<file path="src/rtl/core_if_pkg.sv">
// Shared core definitions used by the instruction-fetch stage: word types,
// the NOP opcode, the fetch bubble encoding and the fetch FSM/FIFO types.
package core_if_pkg;

  typedef logic [31:0] addr_t;
  typedef logic [31:0] instr_t;

  localparam logic [5:0]  OPCODE_NOP    = 6'h00;
  localparam logic [25:0] IF_BUBBLE_TAG = 26'd2;
  // Tag 2 keeps fetch bubbles distinct from reset NOPs (0) and decode flush NOPs (1).
  localparam instr_t      IF_BUBBLE     = {OPCODE_NOP, IF_BUBBLE_TAG};

  typedef enum logic [1:0] {
    IDLE    = 2'd0,
    WAIT    = 2'd1,
    DISCARD = 2'd2
  } fetch_state_e;

  typedef struct packed {
    addr_t  pc;
    instr_t instr;
  } fetch_entry_t;

  function automatic addr_t word_align(input addr_t a);
    return a & ~32'h0000_0003;
  endfunction

endpackage

</file>
<file path="src/rtl/core_if_fifo.sv">
// Prefetch buffer of {pc, instr} pairs; clear wins over push/pop in the same cycle.
module core_if_fifo
  import core_if_pkg::*;
#(
  parameter int DEPTH = 2
) (
  input  logic                    clk,
  input  logic                    rst,
  input  logic                    clear,
  input  logic                    push,
  input  logic                    pop,
  input  fetch_entry_t            push_data,
  output fetch_entry_t            head,
  output logic [$clog2(DEPTH):0]  count
);

  localparam int AW = $clog2(DEPTH);
  localparam int CW = AW + 1;
  localparam logic [CW-1:0] FULL = CW'(DEPTH);

  fetch_entry_t  mem [DEPTH];
  logic [AW-1:0] rd_ptr;
  logic [AW-1:0] wr_ptr;

  assign head = mem[rd_ptr];

  always_ff @(posedge clk or negedge rst) begin
    if (!rst) begin
      rd_ptr <= '0;
      wr_ptr <= '0;
      count  <= '0;
    end else if (clear) begin
      rd_ptr <= '0;
      wr_ptr <= '0;
      count  <= '0;
    end else begin
      // The fetch FSM only requests when there is room, so a full push is a design bug.
      assert (!push || count != FULL);
      if (push) wr_ptr <= wr_ptr + AW'(1);
      if (pop)  rd_ptr <= rd_ptr + AW'(1);
      case ({push, pop})
        2'b10:   count <= count + CW'(1);
        2'b01:   count <= count - CW'(1);
        default: count <= count;
      endcase
    end
  end

  always_ff @(posedge clk) begin
    if (push && !clear) mem[wr_ptr] <= push_data;
  end

endmodule

</file>
<file path="src/rtl/core_if.sv">
// Instruction-fetch stage: single-outstanding imem reads, prefetch FIFO and the
// {pc, instr} output register feeding decode, with halt and redirect handling.
module core_if
  import core_if_pkg::*;
#(
  parameter addr_t RESET_PC   = 32'h0000_0000,
  parameter int    FIFO_DEPTH = 2
) (
  input  logic   clk,
  input  logic   rst,
  input  logic   id_halt,
  input  logic   redirect,
  input  addr_t  redirect_pc,
  output logic   imem_req,
  output addr_t  imem_addr,
  input  logic   imem_ack,
  input  instr_t imem_rdata,
  output addr_t  if_pc,
  output instr_t if_instr,
  output logic   if_valid
);

  localparam int CW = $clog2(FIFO_DEPTH) + 1;
  localparam logic [CW-1:0] FULL = CW'(FIFO_DEPTH);

  fetch_state_e  state;
  fetch_state_e  state_next;
  addr_t         fetch_pc;
  addr_t         req_addr;
  logic          issue;
  logic          ack_take;
  logic          fifo_push;
  logic          fifo_pop;
  logic          fifo_empty;
  logic [CW-1:0] fifo_count;
  fetch_entry_t  fifo_head;

  always_ff @(posedge clk or negedge rst) begin
    if (!rst) state <= IDLE;
    else      state <= state_next;
  end

  // ack_take: returned word is architecturally useful (not dropped by a redirect).
  always_comb begin
    state_next = state;
    issue      = 1'b0;
    ack_take   = 1'b0;
    case (state)
      IDLE: begin
        if (!redirect && fifo_count < FULL) begin
          issue      = 1'b1;
          state_next = WAIT;
        end
      end
      WAIT: begin
        if (imem_ack) begin
          ack_take   = !redirect;
          state_next = IDLE;
        end else if (redirect) begin
          state_next = DISCARD;
        end
      end
      DISCARD: begin
        if (imem_ack) state_next = IDLE;
      end
      default: state_next = IDLE;
    endcase
  end

  assign imem_req   = (state != IDLE);
  assign imem_addr  = req_addr;
  assign fifo_empty = (fifo_count == '0);
  assign fifo_pop   = !redirect && !id_halt && !fifo_empty;
  // With an empty FIFO and no halt the word bypasses straight to the outputs.
  assign fifo_push  = ack_take && (id_halt || !fifo_empty);

  core_if_fifo #(
    .DEPTH (FIFO_DEPTH)
  ) u_fifo (
    .clk       (clk),
    .rst       (rst),
    .clear     (redirect),
    .push      (fifo_push),
    .pop       (fifo_pop),
    .push_data ('{pc: req_addr, instr: imem_rdata}),
    .head      (fifo_head),
    .count     (fifo_count)
  );

  always_ff @(posedge clk or negedge rst) begin
    if (!rst) begin
      fetch_pc <= RESET_PC;
      req_addr <= RESET_PC;
    end else begin
      if (redirect)      fetch_pc <= word_align(redirect_pc);
      else if (ack_take) fetch_pc <= fetch_pc + 32'd4;
      if (issue)         req_addr <= fetch_pc;
    end
  end

  always_ff @(posedge clk or negedge rst) begin
    if (!rst) begin
      if_pc    <= RESET_PC;
      if_instr <= IF_BUBBLE;
      if_valid <= 1'b0;
    end else if (redirect) begin
      if_instr <= IF_BUBBLE;
      if_valid <= 1'b0;
    end else if (id_halt) begin
      if_valid <= if_valid;
    end else if (!fifo_empty) begin
      if_pc    <= fifo_head.pc;
      if_instr <= fifo_head.instr;
      if_valid <= 1'b1;
    end else if (ack_take) begin
      if_pc    <= req_addr;
      if_instr <= imem_rdata;
      if_valid <= 1'b1;
    end else begin
      if_instr <= IF_BUBBLE;
      if_valid <= 1'b0;
    end
  end

endmodule

</file>
<file path="config.mk">
export PLATFORM = asap7
export DESIGN_NAME = core_if
export DESIGN_NICKNAME = d
export VERILOG_FILES = /design/src/rtl/core_if_pkg.sv /design/src/rtl/core_if_fifo.sv /design/src/rtl/core_if.sv
export SDC_FILE = /design/constraint.sdc
export NUM_CORES = 1
export LEC_CHECK = 0
export BUFFER_PORTS_ARGS = -buffer_cell BUFx2_ASAP7_75t_R
export CAP_MARGIN = 30
export CORE_MARGIN = 1
export CORE_UTILIZATION = 45
export CORNER = BC
export DETAILED_ROUTE_END_ITERATION = 16
export GPL_TIMING_DRIVEN = 0
export PLACE_DENSITY = 0.66
export SETUP_SLACK_MARGIN = 15.0
export SLEW_MARGIN = 10
export SYNTH_ARGS = -nofsm -noshare
export SYNTH_HDL_FRONTEND = slang
export SYNTH_HIERARCHICAL = 1
export SYNTH_MINIMUM_KEEP_SIZE = 0
export SYNTH_SLANG_ARGS = --single-unit
</file>
<file path="constraint.sdc">
# times in ps, capacitances in fF
create_clock -name clk -period 580 [get_ports clk]
set_input_delay 58 -clock clk [delete_from_list [all_inputs] [get_ports clk]]
set_output_delay 58 -clock clk [all_outputs]
set_load 5 [all_outputs]
</file>
==> impl_metrics.json, run 1 <==
{
  "ctsResizeCount": 0,
  "area_delta_synth_final_pct": 19.68,
  "finalMaxSlewViolations": 0,
  "status": "completed",
  "p_total_uw": 2340,
  "use_m2_pct": 25.40,
  "cp_data_required_time_ps": 646,
  "worstMarginPinSlew_ps": 105.8,
  "setup_violations": 0,
  "seq_area_frac_synth_pct": 47.52,
  "clock-sinks": 259,
  "ant_nets": 0,
  "wl_per_cell_um": 2.254,
  "use_m3_pct": 19.69,
  "nets": 1770,
  "clock_skew_ps": 6.256,
  "r2r_cells": 10,
  "clk_latency_ps": 77,
  "path_class": "flip-flop to flip-flop",
  "ios": 167,
  "path_buf_inv": 6,
  "crit_path_start_kind": "flip-flop",
  "relSlewSlack_pct": 66.94,
  "cp_top_family": "buffers and inverters",
  "ir_drop_uv": 3057,
  "dp_cells": 1743,
  "synthAdderAreaFrac_pct": 0,
  "critical_path.startpoint": "u_fifo/count[0]",
  "ys.flop_type": "DFFASRHQNx1",
  "ys_async_sr_fraction_pct": 50.58,
  "synth_top_area_cell": "DFFASRHQNx1",
  "crit_path_frequent_cell": "BUFx2",
  "routabilityCongestion": 0.5736,
  "grt_pass1_wl_mm": 6.357,
  "ys_top_cells_by_area": "DFFASRHQNx1, DFFHQNx1, NAND2x1, NOR2x1, AO21x2",
  "grt_max_degree": 48,
  "fin_crit_ps": 317.0,
  "synth_cell_types": 39,
  "dp_hpwl_mm": 3.064,
  "slowest_stage": "DFFASRHQNx1",
  "drt-total-wl_mm": 4.220,
  "yosysWarnings": 33,
  "min_path_type": "input pin to flip-flop",
  "drive_above_1_share_pct": 40.31,
  "clockRootBuffer": "BUFx4",
  "slowest_delay_ps": 43,
  "max_freq_mhz": 3155,
  "post_drt_via_cell_ratio": 6.832,
  "drt_iter0_markers": 317,
  "n_antenna_cell": 0,
  "finalHoldViolCount": 0,
  "cts_buffers": 30,
  "hp-start": "redirect_pc[5]",
  "grt_usage_pct": 10.19,
  "cp-end-kind": "flip-flop",
  "tritoncts": "built",
  "finalNonFillerCells": 1872,
  "synthSimpleGateAreaFrac_pct": 17.50,
  "start_util_pct": 45.49,
  "fp.coreArea_um2": 402.4,
  "syn_area_um2": 183.1,
  "synth_xor_area_share_pct": 1.840,
  "tns_ps": 0,
  "vias": 12790,
  "reg2reg_from": "u_fifo/count[0]",
  "port_buffers": 162,
  "syn_inst": 1297,
  "r2r_end": "u_fifo/mem[0][37]",
  "ys_seq_elements": 259,
  "grt_remaining_overflow": 0,
  "yosysTopAreaCellShare_pct": 27.13,
  "htree_levels": 1,
  "hold_end": "fetch_pc[5]",
  "p_leak_uw": 0.1271,
  "cp_cell_sequence": "INVx1 > OR2x2 > BUFx2 > BUFx2 > BUFx2 > OA21x2 > AND3x4 > BUFx4f > BUFx4f > AO21x2",
  "first_pass_iters": 4,
  "cts_buffer_depth": 3,
  "num_rows": 74,
  "die-area_um2": 491.5,
  "route.detailed.drc": 0,
  "cts.reportedPaths.clkPinSlew_ps": 12,
  "crit_fanout": 10,
  "syn_avg_cell_area_um2": 0.1411,
  "layout_common_cells": "BUFx2, INVx1, NAND2x1",
  "die_x_um": 22.17,
  "timing.final.crit_share_pct": 54.65,
  "crit_arrival_ps": 383,
  "pwr_density_cell_nw_per_um2": 10680,
  "die_h_um": 22.17,
  "m4_usage_pct": 2.602,
  "first_global_vias": 11713,
  "rsz0062_at_grt": "false",
  "rrSetupSlack_ps": 263,
  "whs_path_depth": 3,
  "synth_comb_area_leader": "compound AO/OA/AOI/OAI gates",
  "layout_commonest_cell": "BUFx2",
  "maxCapViolCount": 0,
  "grt.busiest_layer": "M2",
  "synth_compound_area_share_pct": 23.73
}
## worst min-delay path, delay by kind of cell
family                 cells  cell delay (ps)
AOI/OAI and AO/OA          1               13
buffers and inverters      2               23
## flip-flops by register name (all words and copies together), names as in the netlist
| name | cells |
|---|---|
| if_instr | 32 |
| imem_addr | 30 |
| fetch_pc | 30 |
| if_pc | 32 |
| u_fifo/count | 2 |
| u_fifo/rd_ptr | 1 |
| u_fifo/wr_ptr | 1 |
| u_fifo/mem | 128 |
| state | 2 |
| if_valid | 1 |
## logic make-up (layout without fill, tap and decap cells)
kind of cell / Yosys count / in the layout
AO/OA/AOI/OAI: 397 / 397
AND/OR/NAND/NOR: 358 / 358
flip-flops: 259 / 259
buffers and inverters: 259 / 552
XOR/XNOR: 21 / 21
other: 3 / 137
## layer usage
| metal | up-vias | part of all wire, % | wire (um) |
|---|---|---|---|
| M1 | 4907 | - | - |
| M7 | - | 0 | 0 |
| M5 | 0 | 3.4 | 144 |
| M2 | 7062 | 42 | 1779 |
| M4 | 152 | 8.1 | 341 |
| M6 | 0 | 0 | 0 |
| M3 | 669 | 46 | 1953 |
## power breakdown
group,internal [uW],leakage (uW),switching [uW],total (uW)
logic,373,0.0876,379,752
clock network,338,0.00666,244,581
registers,874,0.0328,133,1010
total,1590,0.127,755,2340
## metrics by stage
step | hold WS (ps) | util, % | worst slack [ps] | area [um^2]
finish | 5.815 | 54.44 | 263.0 | 219.1
floorplan | 32.21 | - | 297.2 | 188.9
detailed placement | 38.59 | 51.12 | 264.0 | 205.7
global route | 0.1696 | 54.44 | 253.2 | 219.1
global placement | 38.48 | 50.95 | 265.5 | 205.1
CTS | 0.06360 | 54.10 | 264.4 | 217.7
## layout make-up
cell class              count  area, um^2
plain buffers              88       9.594
clock buffers              54       7.946
clock inverters             1     0.04374
fillers                  2180       183.3
inverters                 171       7.509
multi-input cells         776       78.85
flip-flops and latches    259       86.98
well taps                 148       4.316
tie cells                 137       5.992
repair buffers            238       17.86
## how the worst max path moves through the flow
stage                                    to  slack, ps  depth (start not counted)
after floorplan           u_fifo/mem[0][34]        297                         10
after global placement    u_fifo/mem[0][43]        266                         10
after detailed placement  u_fifo/mem[0][44]        264                         10
after CTS                 u_fifo/mem[0][37]        264                         10
after global routing      u_fifo/mem[0][37]        253                         10
final                     u_fifo/mem[0][37]        263                         10
## cells in the mapped netlist (all sizes together) (5+ instances only)
| cell | instances |
|---|---|
| XOR2 | 15 |
| OAI21 | 10 |
| OR3 | 23 |
| INV | 171 |
| DFFHQN | 128 |
| AO221 | 14 |
| AND3 | 11 |
| NOR2 | 133 |
| DFFASRHQN | 131 |
| OA211 | 32 |
| OR5 | 5 |
| AOI21 | 32 |
| OR4 | 15 |
| AO21 | 157 |
| NAND2 | 135 |
| OA21 | 111 |
| AOI22 | 17 |
| AND2 | 23 |
| OAI22 | 17 |
| XNOR2 | 6 |
| BUF | 88 |
| OR2 | 10 |
## what timing repair did
item	CTS	global route
hold endpoints to repair	139	20
setup buffers	0	0
hold buffers	55	19
Power figures use the tool's default switching activity.
==> run 2: changes to the inputs <==
Settings changed: PLACE_DENSITY 0.66 to 0.68.
Clock period 580 ps to 260 ps, I/O delays scaled along.
==> run 2 against run 1 <==
Clock power increased by 140%; clock skew increased by 0.22 ps; cell count increased by 12%; cell area increased by 8.5%; combinational power increased by 140%; first-iteration DRC count increased by 4.1%; sequential power increased by 120%; hold slack got worse by 0.82 ps; power increased by 130%; flip-flop and latch count unchanged; register-to-register slack got worse by 240 ps; worst setup slack got worse by 240 ps.
==> impl_metrics.json, run 2 (synthesis results as in run 1) <==
{
  "die_h_um": 22.17,
  "drive_above_1_share_pct": 47.25,
  "reg2reg_from": "fetch_pc[2]",
  "clock_skew_ps": 6.481,
  "first_global_vias": 13037,
  "cts_buffers": 30,
  "routabilityCongestion": 0.5632,
  "top_regs": "u_fifo/mem (128), if_instr (32), if_pc (32)",
  "dp_worst_setup_slack_ps": -9.307,
  "num_rows": 74,
  "post_drt_via_cell_ratio": 6.661,
  "vias": 13942,
  "clk_latency_ps": 77,
  "port_buffers": 162,
  "relSlewSlack_pct": 46.21,
  "finalHoldViolCount": 0,
  "grt_usage_pct": 10.88,
  "cts.reportedPaths.clkPinSlew_ps": 13,
  "path_class": "flip-flop to flip-flop",
  "worstMarginPinSlew_ps": 172.1,
  "postPlaceCellArea_um2": 206.4,
  "route.detailed.drc": 0,
  "die-area_um2": 491.5,
  "drt-total-wl_mm": 4.471,
  "status": "completed",
  "largest_register_ffs": 128,
  "finalWorstSetupSlack_ps": 18.18,
  "ant_nets": 0,
  "ios": 167,
  "rrSetupSlack_ps": 18,
  "switching_share_pct": 31.74,
  "finalMaxSlewViolations": 0,
  "max_freq_mhz": 4135,
  "nets": 1990,
  "r2r_end": "fetch_pc[24]",
  "maxCapViolCount": 0,
  "tns_ps": 0,
  "rsz0062_at_grt": "true",
  "timing.final.crit_share_pct": 93.01,
  "clockRootBuffer": "BUFx4",
  "grt_remaining_overflow": 0,
  "crit_path_start_kind": "flip-flop",
  "n_antenna_cell": 0,
  "clock-sinks": 259,
  "fin_crit_ps": 241.8,
  "ir_drop_uv": 6907,
  "crit_arrival_ps": 304,
  "grt_pass1_wl_mm": 6.801,
  "regMostFlops": "u_fifo/mem",
  "p_clk_share_pct": 25.8,
  "crit_fanout": 10,
  "cp-end-kind": "flip-flop",
  "min_path_type": "input pin to async pin",
  "start_util_pct": 45.49,
  "switchingPower_uw": 1722,
  "wl_per_cell_um": 2.136,
  "p_leak_uw": 0.1422,
  "first_pass_iters": 4,
  "layout_common_cells": "BUFx2, INVx1, NAND2x1",
  "comb_power_share_pct": 32.9,
  "cp_data_required_time_ps": 322,
  "pwr_density_cell_nw_per_um2": 22820,
  "p_int_uw": 3702,
  "design_area_um2": 237.7,
  "p_total_uw": 5425,
  "drt_iter0_markers": 330,
  "seqPwrFrac_pct": 41.3,
  "cts_buffer_depth": 3,
  "setup_violations": 0,
  "r2r_cells": 8,
  "area_delta_synth_final_pct": 29.87,
  "htree_levels": 1,
  "critical_path.startpoint": "fetch_pc[2]",
  "layout_commonest_cell": "BUFx2",
  "fp.coreArea_um2": 402.4,
  "dp_cells": 1743,
  "finalNonFillerCells": 2093,
  "dp_hpwl_mm": 3.081,
  "die_x_um": 22.17,
  "grt_max_degree": 51,
  "tritoncts": "built"
}
-- run 2: cell count changes in the layout (fill, tap and decap cells not counted), moves of 4 or more --
cell     before  now
BUFx8        30   34
BUFx3         9   19
BUFx4f       14   18
BUFx2       302  492
BUFx12f      14   19
BUFx6f        2    8
-- run 2: per-stage QoR --
step / utilization, % / hold WS [ps]
6_report: 59.08 / 4.991
5_1_grt: 59.08 / 0.2327
4_1_cts: 58.59 / 0.08434
3_5_place_dp: 51.28 / 36.45
3_3_place_gp: 51.12 / 35.83
2_1_floorplan: - / 0.2083
-- run 2: timing repair --
action,in CTS,in global routing
gates cloned,3,0
setup endpoints to repair,130,105
pin swaps,3,3
hold buffers,263,11
endpoints found under the hold margin,187,14
resized for setup,12,4
setup buffers,7,10
-- run 2: worst max-delay path by stage --
stage,to,slack [ps],depth (start not counted)
after floorplan,u_fifo/mem[0][34],15,11
after detailed placement,u_fifo/mem[1][51],-9,11
final,fetch_pc[24],18,8
after global routing,fetch_pc[24],12,8
after global placement,u_fifo/mem[1][53],-9,11
after CTS,fetch_pc[20],18,6
-- run 2: area by class of cell --
| type | instances | area, um^2 |
|---|---|---|
| fill | 2064 | 164.7 |
| sequential | 259 | 86.98 |
| multi-input combinational | 776 | 78.91 |
| timing repair buffer | 458 | 34.60 |
| buffer | 88 | 10.64 |
| clock buffer | 55 | 8.704 |
| inverter | 171 | 7.523 |
| tie | 137 | 5.992 |
| tap | 148 | 4.316 |
| clock inverter | 1 | 0.07290 |
-- run 2: metal layers --
layer  routed length [um]  track usage (%)  part of all wire [%]  vias to the layer above
M7                      0                0                     0                        -
M6                      1                0                 0.022                        0
M5                    143            2.481                   3.2                        2
M4                    406            2.515                   9.1                      148
M3                   2180            22.30                    49                      803
M2                   1740            25.85                    39                     7641
M1                      -                -                     -                     5348
-- run 2: worst max-delay path: stages, from the launching register on --
cell and delay, ps:
DFFASRHQNx1 43, BUFx6f 18, OR4x1 30, OR4x2 41, BUFx6f 20, OR5x1 34, AOI221x1 12, AO21x1 14
BUFx2 13
-- run 2: power by group through the flow --
stage / sequential (uW) / combinational [uW] / clock [uW]
CTS: 2240 / 1770 / 1410
detailed placement: 2280 / 1660 / 0
finish: 2240 / 1780 / 1400
floorplan: 2250 / 1340 / 0
global placement: 2280 / 1650 / 0
global route: 2260 / 1860 / 1460
==> run 3: changes to the inputs <==
Settings changed: MAX_ROUTING_LAYER set to M5.
==> run 3 against run 2 <==
Combinational power barely moved; non-clock buffer count up 2; routed wire length about the same; critical path type unchanged; largest power group unchanged.
==> impl_metrics.json, run 3 (synthesis results as in run 1) <==
{
  "status": "completed",
  "r2r_cells": 11,
  "dp_hpwl_mm": 3.081,
  "crit_path_start_kind": "flip-flop",
  "cts_buffers": 30,
  "drt-m2-wl_mm": 1.764,
  "start_util_pct": 45.49,
  "grt_remaining_overflow": 0,
  "cts_buffer_depth": 3,
  "area_delta_synth_final_pct": 29.90,
  "die-area_um2": 491.5,
  "clock_skew_ps": 5.970,
  "ir_drop_uv": 6907,
  "clockRootBuffer": "BUFx4",
  "grt_pass1_wl_mm": 6.796,
  "drive_above_1_share_pct": 47.30,
  "clk_latency_ps": 76,
  "ios": 167,
  "fin_crit_ps": 239.6,
  "clock-sinks": 259,
  "design_area_um2": 237.8,
  "first_global_vias": 13004,
  "nets": 1992,
  "tritoncts": "built",
  "finalNonFillerCells": 2095,
  "port_buffers": 162,
  "highest_layer": "M5",
  "crit_arrival_ps": 308,
  "wl_m3_mm": 2.159,
  "post_drt_via_cell_ratio": 6.648,
  "routabilityCongestion": 0.6084,
  "cp-end-kind": "flip-flop",
  "top_regs": "u_fifo/mem (128), if_instr (32), if_pc (32)",
  "wl_m4_um": 387,
  "layout_commonest_cell": "BUFx2",
  "grt_usage_pct": 14.18,
  "die_h_um": 22.17,
  "crit_fanout": 10,
  "layout_common_cells": "BUFx2, INVx1, NAND2x1",
  "p_leak_uw": 0.1424,
  "vias": 13928,
  "n_antenna_cell": 0,
  "pwr_density_cell_nw_per_um2": 22820,
  "worstMarginPinSlew_ps": 172.3,
  "setup_violations": 0,
  "cp_data_required_time_ps": 328,
  "finalHoldViolCount": 0,
  "drt_iter0_markers": 364,
  "grt_max_degree": 51,
  "p_total_uw": 5426,
  "fin_util_pct": 59.09,
  "die_x_um": 22.17,
  "relSlewSlack_pct": 46.16,
  "num_rows": 74,
  "wl_per_cell_um": 2.136,
  "regMostFlops": "u_fifo/mem",
  "route.detailed.drc": 0,
  "rsz0062_at_grt": "false",
  "first_pass_iters": 4,
  "largest_register_ffs": 128,
  "htree_levels": 1,
  "finalMaxSlewViolations": 0,
  "max_freq_mhz": 4174,
  "postPlaceCellArea_um2": 206.4,
  "fp.coreArea_um2": 402.4,
  "cts.reportedPaths.clkPinSlew_ps": 13,
  "ant_nets": 0,
  "min_path_type": "input pin to async pin",
  "path_class": "flip-flop to flip-flop",
  "drt-total-wl_mm": 4.474,
  "dp_cells": 1743,
  "dp_worst_setup_slack_ps": -9.468,
  "maxCapViolCount": 0,
  "timing.final.crit_share_pct": 92.15,
  "finalWorstSetupSlack_ps": 20.40
}
run 3: cell count changes in the layout (fill, tap and decap cells not counted):
cell,delta
BUFx3,+2
BUFx12f,-1
BUFx6f,+1
run 3: area by class of cell:
cell class	count	area, um^2
multi-input cells	776	78.91
clock inverters	1	0.07290
well taps	148	4.316
inverters	171	7.523
plain buffers	88	10.64
tie cells	137	5.992
flip-flops and latches	259	86.98
fillers	2065	164.6
clock buffers	55	8.704
repair buffers	460	34.66
run 3: worst max-delay path, stage by stage, from the launching register on:
cell and delay [ps]:
DFFASRHQNx1 42, INVx1 11, OR2x2 20, BUFx6f 14, BUFx12f 12, BUFx12f 14
OA21x2 23, AND3x4 25, BUFx6f 19, BUFx12f 16, AO21x1 14, BUFx2 13
run 3: power by group:
group / internal [uW] / total, uW / leakage [uW] / switching, uW
sequential: 1950 / 2240 / 0.0328 / 291
clock: 845 / 1400 / 0.00750 / 554
combinational: 907 / 1790 / 0.102 / 879
total: 3700 / 5430 / 0.142 / 1720
run 3: path summary, 6_finish.rpt:
check / start / endpoint / slack (ps)
max: u_fifo/count[1] / u_fifo/mem[1][1] / 20
min: rst / fetch_pc[19] / 5
max reg2reg: u_fifo/count[1] / u_fifo/mem[1][1] / 20
min reg2reg: if_instr[31] / if_instr[31] / 39
max in group asynchronous: rst / if_instr[1] / 162
min in group clk: imem_rdata[25] / u_fifo/mem[0][25] / 5
run 3: stage by stage:
step / hold WS [ps] / TNS [ps]
after global routing: 0.2302 / 0
final: 4.507 / 0
after global placement: 35.84 / -722.4
after floorplan: 0.2083 / 0
after detailed placement: 36.46 / -809.1
after CTS: 0.02668 / 0
run 3: repair_timing:
action,in CTS,in global routing
hold endpoints to repair,187,14
resized for setup,12,3
cloned,3,0
endpoints found under the setup margin,130,106
pin swaps,3,3
setup buffers,7,12
hold buffers,263,11
run 3: metal layers:
metal / up-vias / track usage (%)
M1: 5352 / -
M2: 7669 / 25.99
M3: 767 / 22.17
M4: 140 / 2.323
M5: 0 / 2.646
M6: 0 / -
M7: - / -
